### src/rtl/lif_spike_aer_encoder.sv
// LIF spike-vector to AER event encoder.
// Captures one spike vector per tick, walks its set bits lowest-first and
// queues {tick, neuron index} events into a FIFO drained over valid/ready.
module lif_spike_aer_encoder #(
   parameter int unsigned NUM_NEURONS = 10,
   parameter int unsigned ADDR_W      = 4,
   parameter int unsigned TICK_W      = 16,
   parameter int unsigned FIFO_DEPTH  = 16,
   parameter int unsigned DROP_W      = 16
) (
   input  logic                            clk_i,
   input  logic                            rst_i,
   input  logic [NUM_NEURONS-1:0]          spike_vec_i,
   input  logic                            spike_valid_i,
   output logic                            spike_ready_o,
   output logic                            aer_valid_o,
   input  logic                            aer_ready_i,
   output logic [ADDR_W-1:0]               aer_addr_o,
   output logic [TICK_W-1:0]               aer_tick_o,
   output logic [TICK_W-1:0]               tick_cnt_o,
   output logic [$clog2(FIFO_DEPTH):0]     fifo_count_o,
   output logic                            overflow_o,
   output logic [DROP_W-1:0]               drop_cnt_o
);

   localparam int unsigned PTR_W = $clog2(FIFO_DEPTH);
   localparam int unsigned CNT_W = PTR_W + 1;

   typedef enum logic {
      IDLE = 1'b0,
      SCAN = 1'b1
   } state_t;

   state_t                 state_q, state_d;
   logic [NUM_NEURONS-1:0] scan_vec_q, scan_vec_d;
   logic [TICK_W-1:0]      scan_tick_q, scan_tick_d;
   logic [TICK_W-1:0]      tick_cnt_q, tick_cnt_d;

   logic [PTR_W-1:0]       wr_ptr_q, wr_ptr_d;
   logic [PTR_W-1:0]       rd_ptr_q, rd_ptr_d;
   logic [CNT_W-1:0]       count_q, count_d;
   logic                   overflow_q, overflow_d;
   logic [DROP_W-1:0]      drop_cnt_q, drop_cnt_d;

   logic [ADDR_W-1:0]      mem_addr [FIFO_DEPTH];
   logic [TICK_W-1:0]      mem_tick [FIFO_DEPTH];

   logic [ADDR_W-1:0]      sel_idx;
   logic                   sel_found;
   logic                   push_req;
   logic                   push;
   logic                   pop;
   logic                   drop;
   logic                   full;

   // Lowest set bit of the vector being scanned.
   always_comb begin
      sel_idx   = '0;
      sel_found = 1'b0;
      for (int unsigned i = 0; i < NUM_NEURONS; i++) begin
         if (!sel_found && scan_vec_q[i]) begin
            sel_found = 1'b1;
            sel_idx   = ADDR_W'(i);
         end
      end
   end

   // FSM next state, capture of the spike vector and per-cycle event generation.
   always_comb begin
      state_d       = state_q;
      scan_vec_d    = scan_vec_q;
      scan_tick_d   = scan_tick_q;
      tick_cnt_d    = tick_cnt_q;
      push_req      = 1'b0;
      spike_ready_o = 1'b0;
      unique case (state_q)
         IDLE: begin
            spike_ready_o = 1'b1;
            if (spike_valid_i) begin
               scan_vec_d  = spike_vec_i;
               scan_tick_d = tick_cnt_q;
               tick_cnt_d  = tick_cnt_q + TICK_W'(1);
               if (spike_vec_i != '0) state_d = SCAN;
            end
         end
         SCAN: begin
            push_req = 1'b1;
            // v & (v-1) clears exactly the lowest set bit, matching sel_idx.
            scan_vec_d = scan_vec_q & (scan_vec_q - NUM_NEURONS'(1));
            if (scan_vec_d == '0) state_d = IDLE;
         end
         default: state_d = IDLE;
      endcase
   end

   // FIFO push/pop/drop decisions and bookkeeping.
   always_comb begin
      full       = (count_q == CNT_W'(FIFO_DEPTH));
      pop        = (count_q != '0) && aer_ready_i;
      push       = push_req && (!full || pop);
      drop       = push_req && !push;
      wr_ptr_d   = push ? wr_ptr_q + PTR_W'(1) : wr_ptr_q;
      rd_ptr_d   = pop  ? rd_ptr_q + PTR_W'(1) : rd_ptr_q;
      count_d    = count_q;
      if (push && !pop)      count_d = count_q + CNT_W'(1);
      else if (pop && !push) count_d = count_q - CNT_W'(1);
      overflow_d = overflow_q | drop;
      drop_cnt_d = drop_cnt_q;
      if (drop && (drop_cnt_q != '1)) drop_cnt_d = drop_cnt_q + DROP_W'(1);
   end

   // State, counter and pointer registers.
   always_ff @(posedge clk_i or posedge rst_i) begin
      if (rst_i) begin
         state_q     <= IDLE;
         scan_vec_q  <= '0;
         scan_tick_q <= '0;
         tick_cnt_q  <= '0;
         wr_ptr_q    <= '0;
         rd_ptr_q    <= '0;
         count_q     <= '0;
         overflow_q  <= 1'b0;
         drop_cnt_q  <= '0;
      end else begin
         state_q     <= state_d;
         scan_vec_q  <= scan_vec_d;
         scan_tick_q <= scan_tick_d;
         tick_cnt_q  <= tick_cnt_d;
         wr_ptr_q    <= wr_ptr_d;
         rd_ptr_q    <= rd_ptr_d;
         count_q     <= count_d;
         overflow_q  <= overflow_d;
         drop_cnt_q  <= drop_cnt_d;
      end
   end

   // Event storage; contents are only visible while count is non-zero.
   always_ff @(posedge clk_i) begin
      if (push) begin
         mem_addr[wr_ptr_q] <= sel_idx;
         mem_tick[wr_ptr_q] <= scan_tick_q;
      end
   end

   assign aer_valid_o  = (count_q != '0);
   assign aer_addr_o   = aer_valid_o ? mem_addr[rd_ptr_q] : '0;
   assign aer_tick_o   = aer_valid_o ? mem_tick[rd_ptr_q] : '0;
   assign tick_cnt_o   = tick_cnt_q;
   assign fifo_count_o = count_q;
   assign overflow_o   = overflow_q;
   assign drop_cnt_o   = drop_cnt_q;

endmodule

### config.mk
export PLATFORM = asap7
export DESIGN_NAME = lif_spike_aer_encoder
export DESIGN_NICKNAME = d
export VERILOG_FILES = /design/src/rtl/lif_spike_aer_encoder.sv
export SDC_FILE = /design/constraint.sdc
export NUM_CORES = 1
export LEC_CHECK = 0
export BUFFER_PORTS_ARGS = -buffer_cell BUFx2_ASAP7_75t_R
export CAP_MARGIN = 25
export CORE_AREA = 0.8 0.8 23.7 28.4
export CORNER = WC
export DETAILED_ROUTE_END_ITERATION = 6
export DIE_AREA = 0 0 24.5 29.2
export PLACE_DENSITY = 0.7
export SLEW_MARGIN = 20
export SYNTH_ARGS = -nofsm -noshare
export SYNTH_HDL_FRONTEND = slang
export SYNTH_SLANG_ARGS = --single-unit
### constraint.sdc
# times in ps, capacitances in fF
create_clock -name clk_i -period 849 [get_ports clk_i]
set_input_delay 42.45 -clock clk_i [delete_from_list [all_inputs] [get_ports clk_i]]
set_output_delay 42.45 -clock clk_i [all_outputs]
set_load 1 [all_outputs]
After elaboration in Yosys (flattened, before gate mapping)
Memories as Yosys holds them, arrays and structs flattened.
Cells that the tools add are included.
- bits in registers: 73
- RAM bits: 320
- bits of input ports: 14
- output and inout port bits: 60
- word-level logic and storage cells: 89
- memories kept: 2
- add/sub/neg operators: 7
- eq/ne operators: 3
- multiplexer cells: 32
- bitwise logic cells: 3
- reductions and logical operators: 33
- memory list (name ; depth ; width ; rd ports ; clocked after Yosys merged registers in ; write ports ; RTL line ; text):
    mem_tick ; 16 ; 16 ; 1 ; 0 ; 1 ; 46 ; logic [TICK_W-1:0] mem_tick [FIFO_DEPTH];
    mem_addr ; 16 ; 4 ; 1 ; 0 ; 1 ; 45 ; logic [ADDR_W-1:0] mem_addr [FIFO_DEPTH];
- operator list (cell ; count):
    $mux 4 ; 9
    $add 16x1->16 const B ; 2
    $pmux 10 s2 ; 1
    $mux 1 ; 17
    $mux 16 ; 1
    $ne 16x16->1 const B ; 1
    $logic_and 1x1->1 ; 15
    $logic_not 1->1 ; 12
    $and 10x10->10 ; 1
    $logic_not 10->1 ; 1
    $mux 10 ; 1
    $mux 5 ; 2
    $reduce_bool 10->1 ; 1
    $sub 10x1->10 const B ; 1
    $add 4x1->4 const B ; 2
    $add 5x1->5 const B ; 1
    $eq 5x5->1 const B ; 1
    $reduce_bool 5->1 ; 1
    $sub 5x1->5 const B ; 1
    $ne 2x2->1 const B ; 1
    $pmux 1 s2 ; 1
    $reduce_and 2->1 ; 1
    $reduce_bool 2->1 ; 1
    $logic_or 1x1->1 ; 1
    2 further kinds ; 2

Longest topological paths before layout
Gate-level depths: netlist of run 1.
- depth after elaboration: 28
- mapped depth: 11
- mapped depth without buffers: 9

Least setup slack after synthesis of run 1
OpenSTA, ideal clock, no wires.
- path type: reg-to-reg
- start point: register count_q[1], in the netlist fifo_count_o[1]
- end point: register count_q[4], in the netlist fifo_count_o[4]
- setup time: 34.2 ps
- arrival: 536.6 ps
- required time: 814.8 ps
- setup slack: 278.2 ps
- stages on the path, launching flop included: 11
- path buffers: 2
- clock period less this slack: 570.8 ps
- path through: DFFASRHQNx1 > AND4x1 > BUFx3 > AO21x1 > BUFx2 > NOR2x1 > FAx1 > INVx1 > OR5x1 > AO21x1 > XNOR2x2
- longest elaborated chain between the ends: 7
- elaborated cells between the ends (all ways): 15
- those cells by class: add/sub (2); eq/ne (1); mux (2); reduce/logical (10)
- ends and longest elaborated chain (element ; RTL line ; text):
    start: declaration ; 41 ; logic [CNT_W-1:0] count_q, count_d;
    start signal: assignment ; 131 ; count_q <= count_d;
    parallel branches: the longest is 7 deep, another holds $sub 5x1->5 ; -- ;
Parallel ways; which one is timed is not known. The select of a mux whose other input is x is not followed.
A chain may end at the register's enable or synchronous reset.

Final worst setup path of run 1
- start point: register rd_ptr_q[1]
- end point: output aer_tick_o[3]
- longest elaborated chain between the ends: 2
- ends and longest elaborated chain (element ; RTL line ; text):
    start: declaration ; 40 ; logic [PTR_W-1:0] rd_ptr_q, rd_ptr_d;
    start signal: assignment ; 130 ; rd_ptr_q <= rd_ptr_d;
    $mem_v2 16x16 ; -- ;
    $mux 16 ; 147 ; assign aer_tick_o = aer_valid_o ? mem_tick[rd_ptr_q] : '0;
    end: declaration ; 19 ; output logic [TICK_W-1:0] aer_tick_o,
No other way between the ends.

==> results.md, run 1 <==
* Post-synth top area share at 33.4%
* Hold Path Class: in2async
* Post-synth top cells: NAND2x1, DFFHQNx1, INVx1
* Top-count cell post-synth: NAND2x1
* Vias in the first global route at 16900
* Post-CTS Setup Bufs at 0
* CTS Root Cell: BUFx8
* Share of cells above drive strength 1 at 35.3%
* Crit path time final at 754 ps
* Pre-CTS setup slack at about 230 ps
* Data required time of the worst path at 807 ps
* Final Instance Count excl. Fillers at 2454
* Worst-path maximum fanout at 97
* Final Cycle Share at 88.9%
* Synth top area cells: DFFHQNx1, NAND2x1, DFFASRHQNx1
* Reg-to-Reg Start: fifo_count_o[1]
* CP peak stage delay at ~83 ps
* First-pass GRT wire length at slightly below 9 mm
* Wire length per cell at around 2.3 um
* DR WL M4 at 377 um
* Status: complete, but fails checks
* Gr ovfl total at 0
* Worst R2R End: mem_tick[14][10]
* Sequential cell area fraction in the yosys report at 43.4%
* Worst R2R Setup Slack at about 220 ps
* Worst setup path startpoint: rd_ptr_q[1]
* Vias per inst at 7.59
* CP max-delay cell: BUFx6f
* WL M3 at 2.97 mm
* Final ANT Viol Nets at 0
* M2 WL at 2.21 mm
* Final setup fails at 0
* Antenna fix cells at 0
* Reg2Reg Depth at 5
* Yosys reg bits at just under 400
* GRT Util Overall at 9.44%
* CP endpoint kind: output port
* Max Cap Viol at 0
* Pre-Repair DR Iteration Count at 4
* Synth-to-layout area growth at 6.62%
* GR Layer Usage M2 at 22.5%
* Largest net degree at the start of global routing at slightly below 100
* Crit path launch type: flip-flop
* Clk buf depth at 3
* CP cell instances: BUFx2 > BUFx6f > NAND2x1 > OA211x2 > OR3x1 > AND3x1 > OA21x2 > BUFx2
* Ys async rst share at between 10% and 20%
* RSZ-0062 raised after global routing: no
* Most used routing layer in global routing: M2
* Num CTS Buffers at 23
* Post-synth top area cell: DFFHQNx1
* Die Ht at 29.2 um
* Nets at 2249
* LEAKAGE at ~3400 nW
* CTS tree: done
* Worst Skew at roughly 14 ps
* Final TNS setup at 0 ps
* Worst slew margin at -13.3%
* Post_cts resized at 0
* Final Util at between 40% and 50%
* Power Dens Cells at 7520 nW/um2
* Clock Latency Late Sink at 133 ps
* Hold buffers post-CTS at 28
* Synth unique cells at 32
* GR Util M3 at 20.4%
* Via count at between 15000 and 20000
* Initial Util at 44.3%
* Routed WL at around 5.7 mm
* Rows at 102
* Sink Count at ~400
* Mapped Area at approximately 280 um2
* Most used DFF post-synth: DFFHQNx1
* Buffers on Ports at 73
* Crit path arrival time at 712 ps
* DR iter-0 viols at 509
* Post-Synthesis Cells at 2150
* DRC Markers at 0
* Count of final hold-check violations at 0
* Peak supply drop at 2770 uV
* Clock slew at reported path FFs at roughly 24 ps
* # H-tree levels at 1
* Failing checks: max-slew violations
* Synth warn at 1
* Die width at 24.5 um
* Inst Count DP at 2379
* Most common cell on crit path: BUFx2
* Slew Limit Fails at 50
* Die area at 715 um2
* WS Path Type: reg2out
* Core footprint at between 600 and 700 um2
* M4 global-route usage at 1.08%
* Syn Area/Cell at 0.130 um2
* Post-route setup slack at 94.6 ps
* Fmax achieved at 1330 MHz
* I/O pins at 74
* Routability cong. at 0.556
* Worst-Margin Slew at roughly 360 ps
* Detailed Place HPWL at 3.74 mm
worst max-delay path, delay by kind of cell, from the launching register on:
kind | cells | cell delay (ps)
AO/OA/AOI/OAI | 2 | 106
buffers and inverters | 3 | 172
flip-flops | 1 | 80
AND/OR/NAND/NOR | 3 | 119
where the power goes:
group | total (mW) | switching [mW] | leakage [nW] | internal (mW)
Clock | 0.318 | 0.152 | 193 | 0.166
Combinational | 1.04 | 0.512 | 1990 | 0.527
Sequential | 0.877 | 0.122 | 1210 | 0.753
layout make-up:
| cell class | count | area (um2) |
|---|---|---|
| inverter | 217 | 9.56 |
| sequential | 393 | 121 |
| multi-input combinational | 1367 | 136 |
| tie | 73 | 3.19 |
| clock buffer | 30 | 8.31 |
| clock inverter | 11 | 0.889 |
| timing repair buffer | 159 | 12.9 |
| tap | 204 | 5.95 |
| fill | 3055 | 332 |
how the worst max path moves through the flow:
stage	endpoint	slack, ps	cells after the start
finish	aer_tick_o[3]	95	8
global route	aer_addr_o[3]	95	6
CTS	aer_addr_o[3]	114	6
detailed placement	mem_tick[14][10]	227	5
global placement	mem_addr[2][1]	234	5
floorplan	fifo_count_o[4]	278	10
routing by layer:
layer,up-vias,part of all wire (%)
M5,0,2.1
M4,87,6.6
M1,7175,-
M3,814,52
M6,0,0
M2,10500,39
M7,-,0
per-stage QoR:
stage / power, mW / hold slack [ps] / cell area, um2
5_1_grt: 2.32 / 2.05 / 297
4_1_cts: 2.24 / 0.248 / 296
2_1_floorplan: 1.77 / 76.3 / 282
3_5_place_dp: 1.92 / 79.4 / 285
3_3_place_gp: 1.90 / 78.5 / 284
6_report: 2.24 / 5.52 / 297
state kept, by name, summed over array words and instances, names as in the netlist:
| signal | flops |
|---|---|
| drop_cnt_o | 16 |
| fifo_count_o | 5 |
| mem_addr | 64 |
| mem_tick | 256 |
| overflow_o | 1 |
| rd_ptr_q | 4 |
| scan_tick_q | 16 |
| scan_vec_q | 10 |
| state_q | 1 |
| tick_cnt_o | 16 |
| wr_ptr_q | 4 |
kinds of logic after synthesis:
logic type | synth area share [%]
compound gates | 22.8
xor+xnor | 1.68
fa+ha+maj | 0.167
buf+inv | 7.99
flops | 43.4
other cells | 0.0157
simple gates | 23.9
cell usage in the layout, fill, tap and decap left out, drive strengths merged:
master,instances
AO21,54
XNOR2,29
AO32,3
OR4,12
DFFASRHQN,73
BUF,189
AND4,14
AND2,167
INV,228
NOR3,2
OAI21,13
TIEHI,73
FA,1
DFFHQN,320
OR5,10
AOI211,4
AND3,46
OR2,12
OA211,165
MAJ,2
NAND2,355
AOI21,131
OA21,213
OA22,1
AND5,5
NOR2,23
OR3,105
Power figures use the tool's default switching activity.
==> run 2: changes to the inputs <==
- CORE_AREA: 0.8 0.8 23.7 28.4 -> 1 1 23.9 28.6
- DIE_AREA: 0 0 24.5 29.2 -> 0 0 24.9 29.6
- SLEW_MARGIN: 20 -> not set
==> results.md, run 2 (synthesized netlist as in run 1, its figures left out) <==
* First-pass GRT wire length at 8.83 mm (was 8.79 mm)
* Commonest non-fill, non-tap cell in the layout: NAND2x1 (unchanged)
* Synth-to-layout area growth at 6.22% (was 6.62%)
* Clk buf depth at 3 (unchanged)
* LEAKAGE at 3350 nW (was 3390 nW)
* Hold_ws at 14.9 ps (was 5.52 ps)
* GR Util M3 at 20.9% (was 20.4%)
* Nets at 2243 (was 2249)
* Inst Count DP at 2370 (was 2379)
* Final Instance Count excl. Fillers at 2447 (was 2454)
* Via count at 18500 (was 18600)
* # H-tree levels at 1 (unchanged)
* Clock Latency Late Sink at 138 ps (was 133 ps)
* Sink Count at 393 (unchanged)
* Worst-path maximum fanout at 67 (was 97)
* I/O pins at 74 (unchanged)
* Hold Path Class: in2reg (was in2async)
* Commonest cells after routing, fill and taps aside: NAND2x1, DFFHQNx1, INVx1 (unchanged)
* Initial Util at 44.8% (was 44.3%)
* Final Util at 47.6% (was 47.3%)
* Share of cells above drive strength 1 at 35.1% (was 35.3%)
* Count of final hold-check violations at 0 (unchanged)
* Final TNS setup at 0 ps (unchanged)
* Worst Skew at 17.2 ps (was 13.7 ps)
* Power Dens Cells at 7530 nW/um2 (was 7520 nW/um2)
* Final Cycle Share at 89.7% (was 88.9%)
* Fmax achieved at 1310 MHz (was 1330 MHz)
* Peak supply drop at 2500 uV (was 2770 uV)
* Crit path launch type: flip-flop (unchanged)
* Core footprint at 623 um2 (was 629 um2)
* DRC Markers at 0 (unchanged)
* M4 global-route usage at 1.27% (was 1.08%)
* Die area at 737 um2 (was 715 um2)
* Worst-Margin Slew at 272 ps (was 363 ps)
* Num CTS Buffers at 23 (unchanged)
* Largest register by flop count: mem_tick (unchanged)
* DR iter-0 viols at 370 (was 509)
* Wire length per cell at 2.32 um (was 2.31 um)
* Pre-Repair DR Iteration Count at 4 (unchanged)
* Die Ht at 29.6 um (was 29.2 um)
* Crit path time final at 762 ps (was 754 ps)
* Crit path arrival time at 719 ps (was 712 ps)
* Die width at 24.9 um (was 24.5 um)
* WS Path Type: reg2out (unchanged)
* Max Cap Viol at 0 (unchanged)
* Antenna fix cells at 0 (unchanged)
* CP endpoint kind: output port (unchanged)
* Data required time of the worst path at 807 ps (about the same)
* CP max-delay cell: DFFASRHQNx1 (was BUFx6f)
* Gr ovfl total at 0 (unchanged)
* Routability cong. at 0.557 (was 0.556)
* GR Layer Usage M2 at 20.8% (was 22.5%)
* Pre-CTS setup slack at 215 ps (was 227 ps)
* Final setup fails at 0 (unchanged)
* Vias per inst at 7.56 (was 7.59)
* CP cell instances: BUFx5 > NAND2x1 > OA211x2 > OR3x1 > AND3x1 > OA21x2 > BUFx2 (was BUFx2 > BUFx6f > NAND2x1 > OA211x2 > OR3x1 > AND3x1 > OA21x2 > BUFx2)
* Buffers on Ports at 73 (unchanged)
* Max reg flops at 256 (unchanged)
* Fillers at 3040 (was 3055)
* Clock slew at reported path FFs at 23 ps (was 24 ps)
* GRT Util Overall at 9.19% (was 9.44%)
* Detailed Place HPWL at 3.78 mm (was 3.74 mm)
* CTS Root Cell: BUFx8 (unchanged)
* Slew Limit Fails at 0 (was 50)
* CTS tree: done (unchanged)
* Largest net degree at the start of global routing at 86 (was 98)
* Routed WL at 5.69 mm (was 5.68 mm)
* CP peak stage delay at 176 ps (was 83 ps)
* RSZ-0062 raised after global routing: no (unchanged)
* Biggest regs: mem_tick x256, mem_addr x64 (unchanged)
* Vias in the first global route at 16900 (about the same)
* Final ANT Viol Nets at 0 (unchanged)
* Post-route setup slack at 87.2 ps (was 94.6 ps)
* Status: complete, no violations (was complete, but fails checks)
* Rows at 101 (was 102)
* Worst slew margin at 14.9% (was -13.3%)
* Most used routing layer in global routing: M3 (was M2)
-- run 2: changes by cell type in the layout (fill, tap and decap cells not counted), sizes merged --
cell	previous run	this run
INV	228	224
BUF	189	188
-- run 2: routing by layer --
metal | routed length, um | vias up
M7 | 0 | -
M6 | 0 | 0
M5 | 100 | 0
M4 | 427 | 83
M3 | 3030 | 795
M2 | 2130 | 10500
M1 | - | 7166
-- run 2: final timing paths --
check | slack [ps] | endpoint | cells past startpoint | startpoint
setup / recovery | 87 | aer_tick_o[10] | 7 | rd_ptr_q[1]
hold reg to reg | 78 | mem_tick[12][10] | 1 | mem_tick[12][10]
max in group asynchronous | 598 | scan_tick_q[7] | 6 | rst_i
setup reg to reg | 190 | mem_tick[0][7] | 5 | state_q
min in group asynchronous | 27 | drop_cnt_o[13] | 5 | rst_i
hold / removal | 15 | scan_vec_q[3] | 4 | spike_valid_i
-- run 2: timing repair --
action	CTS	global route
hold buffers	33	2
setup buffers	0	0
resized for setup	0	0
hold endpoints to repair	53	5
endpoints found under the setup margin	0	0
-- run 2: per-stage QoR --
| stage | total power [mW] | cell area (um2) |
|---|---|---|
| after detailed placement | 1.92 | 284 |
| after floorplan | 1.77 | 282 |
| final | 2.23 | 296 |
| after global routing | 2.31 | 296 |
| after global placement | 1.90 | 284 |
| after CTS | 2.24 | 296 |
-- run 2: power breakdown --
group	switching, mW	internal [mW]	leakage [nW]
registers	0.134	0.753	1210
logic	0.499	0.519	1940
clock network	0.150	0.174	198
-- run 2: final cells by class --
class                      instances  area (um2)  share of cell area [%]
inverter                         217        9.56                    3.23
tie                               73        3.19                    1.08
tap                              202        5.89                    1.99
clock buffer                      35        8.92                    3.01
multi-input combinational       1367         136                    45.8
timing repair buffer             153        11.5                    3.90
clock inverter                     7       0.569                   0.192
sequential                       393         121                    40.8
-- run 2: worst max-delay path: cells and delay by family (launching register included) --
kind,cells,cell delay (ps)
flops,1,176
buf+inv,2,161
simple gates,3,103
compound gates,2,100
==> run 3: changes to the inputs <==
- CTS_BUF_LIST: not set -> BUFx4_ASAP7_75t_R
==> results.md, run 3 (synthesized netlist as in run 1, its figures left out) <==
* Status: complete, no violations (unchanged)
* Die area at 737 um2 (unchanged)
* Die Ht at 29.6 um (unchanged)
* Routed WL at 5.78 mm (was 5.69 mm)
* Die width at 24.9 um (unchanged)
* Reg-to-Reg Start: state_q (unchanged)
* Final Cycle Share at 90.5% (was 89.7%)
* Peak supply drop at 2190 uV (was 2500 uV)
* CTS tree: done (unchanged)
* Hold path cells at 4 (unchanged)
* Reg2Reg Depth at 5 (unchanged)
* Max reg flops at 256 (unchanged)
* Rows at 101 (unchanged)
* DR iter-0 viols at 491 (was 370)
* Max Cap Viol at 0 (unchanged)
* Comb power frac at 45.9% (was 45.7%)
* Area of the multi-input gates at 136 um2 (unchanged)
* Vias per inst at 7.42 (was 7.56)
* Gr ovfl total at 0 (unchanged)
* Power Dens Cells at 7470 nW/um2 (was 7530 nW/um2)
* Commonest cells after routing, fill and taps aside: NAND2x1, DFFHQNx1, INVx1 (unchanged)
* Sw Pwr at 786 uW (was 783 uW)
* P_int at 1.44 mW (was 1.45 mW)
* Antenna fix cells at 0 (unchanged)
* CTS Root Cell: BUFx4 (was BUFx8)
* Pre-Repair DR Iteration Count at 4 (unchanged)
* Hold path start: spike_valid_i (unchanged)
* DRC Markers at 0 (unchanged)
* Via count at 18700 (was 18500)
* Worst-path maximum fanout at 67 (unchanged)
* Crit path time final at 768 ps (was 762 ps)
* Core footprint at 623 um2 (unchanged)
* Nets at 2295 (was 2243)
* Vias in the first global route at 17400 (was 16900)
* LEAKAGE at 3330 nW (was 3350 nW)
* Largest register by flop count: mem_tick (unchanged)
* Clock Latency Late Sink at 149 ps (was 138 ps)
* Detailed Place HPWL at 3.78 mm (unchanged)
* GRT Util Overall at 9.47% (was 9.19%)
* RSZ-0062 raised after global routing: no (unchanged)
* Count of final hold-check violations at 0 (unchanged)
* Largest net degree at the start of global routing at 86 (unchanged)
* Worst-Margin Slew at 274 ps (was 272 ps)
* Num CTS Buffers at 70 (was 23)
* Final Util at 47.9% (was 47.6%)
* Worst R2R Setup Slack at 199 ps (was 190 ps)
* Seq pwr share at 39.8% (about the same)
* Register area at 121 um2 (unchanged)
* Clk buf depth at 3 (unchanged)
* Routability cong. at 0.557 (unchanged)
* Data required time of the worst path at 807 ps (about the same)
* Clock power frac at 14.3% (was 14.5%)
* Switching part of the total power at 35.3% (was 35.1%)
* Final setup fails at 0 (unchanged)
* Slew Limit Fails at 0 (unchanged)
* Commonest non-fill, non-tap cell in the layout: NAND2x1 (unchanged)
* Worst R2R End: mem_tick[0][7] (unchanged)
* Synth-to-layout area growth at 6.88% (was 6.22%)
* Buffers on Ports at 73 (unchanged)
* Sink Count at 393 (unchanged)
* Fillers at 3115 (was 3040)
* Final ANT Viol Nets at 0 (unchanged)
* I/O pins at 74 (unchanged)
* CP endpoint kind: output port (unchanged)
* Biggest regs: mem_tick x256, mem_addr x64 (unchanged)
* WHS Endpoint: scan_vec_q[2] (was scan_vec_q[3])
* Initial Util at 44.8% (unchanged)
* # H-tree levels at 3 (was 1)
* Fmax achieved at 1300 MHz (was 1310 MHz)
* Hold Path Class: in2reg (unchanged)
* Worst Skew at 12.4 ps (was 17.2 ps)
* WS Path Type: reg2out (unchanged)
* Clock slew at reported path FFs at 27 ps (was 23 ps)
* Wire length per cell at 2.29 um (was 2.32 um)
* Crit path arrival time at 726 ps (was 719 ps)
* Share of cells above drive strength 1 at 37.2% (was 35.1%)
* Worst slew margin at 14.3% (was 14.9%)
* First-pass GRT wire length at 8.99 mm (was 8.83 mm)
* Final TNS setup at 0 ps (unchanged)
* Crit path launch type: flip-flop (unchanged)
* Hold_ws at 12.2 ps (was 14.9 ps)
[run 3: cell count changes in the layout (fill, tap and decap cells not counted), sizes merged]
| cell | change |
|---|---|
| INV | +5 |
| BUF | +70 |
[run 3: worst max-delay path, cell delays in order (launching register included)]
cell	delay, ps
DFFASRHQNx1	177
BUFx5	135
NAND2x1	26
OA211x2	61
OR3x1	47
AND3x1	26
OA21x2	38
BUFx2	33
[run 3: routing by layer]
metal | GRT usage [%] | routed length (um) | vias to the layer above
M5 | 2.16 | 147 | 2
M6 | 0 | 0 | 0
M1 | - | - | 7294
M2 | 20.8 | 2140 | 10400
M3 | 21.0 | 3030 | 856
M7 | 0 | 0 | -
M4 | 1.91 | 452 | 138
[run 3: worst max path at each step]
| stage | from | end | depth (start not counted) |
|---|---|---|---|
| 5_1_grt | rd_ptr_q[1] | aer_tick_o[4] | 7 |
| 6_report | rd_ptr_q[1] | aer_tick_o[4] | 7 |
| 3_5_place_dp | state_q | mem_tick[6][14] | 4 |
| 4_1_cts | rd_ptr_q[1] | aer_tick_o[2] | 7 |
| 2_1_floorplan | fifo_count_o[1] | fifo_count_o[4] | 10 |
| 3_3_place_gp | state_q | mem_tick[6][14] | 4 |
[run 3: layout make-up]
cell class	instances	area share, %
multi-input combinational	1367	45.5
sequential	393	40.6
timing repair buffer	158	4.02
tap	202	1.98
tie	73	1.07
clock buffer	100	3.42
clock inverter	12	0.230
inverter	217	3.21
[run 3: metrics by stage]
step | setup WS [ps] | total power, mW | instances | cell area (um2)
after floorplan | 278 | 1.77 | 2222 | 282
after global placement | 216 | 1.90 | 2370 | 284
after detailed placement | 215 | 1.92 | 2370 | 284
after CTS | 87.5 | 2.23 | 2522 | 298
after global routing | 56.0 | 2.31 | 2522 | 298
final | 81.0 | 2.23 | 2522 | 298
[run 3: power groups by stage]
stage	registers, mW	clock network, mW	logic [mW]
2_1_floorplan	0.873	0	0.896
3_3_place_gp	0.900	0	1.00
3_5_place_dp	0.903	0	1.01
4_1_cts	0.888	0.321	1.02
5_1_grt	0.899	0.338	1.07
6_report	0.888	0.318	1.02
[run 3: repair_timing]
action | CTS | global route
hold buffers | 40 | 0
setup buffers | 0 | 0
setup endpoints to repair | 0 | 0
endpoints found under the hold margin | 54 | 0
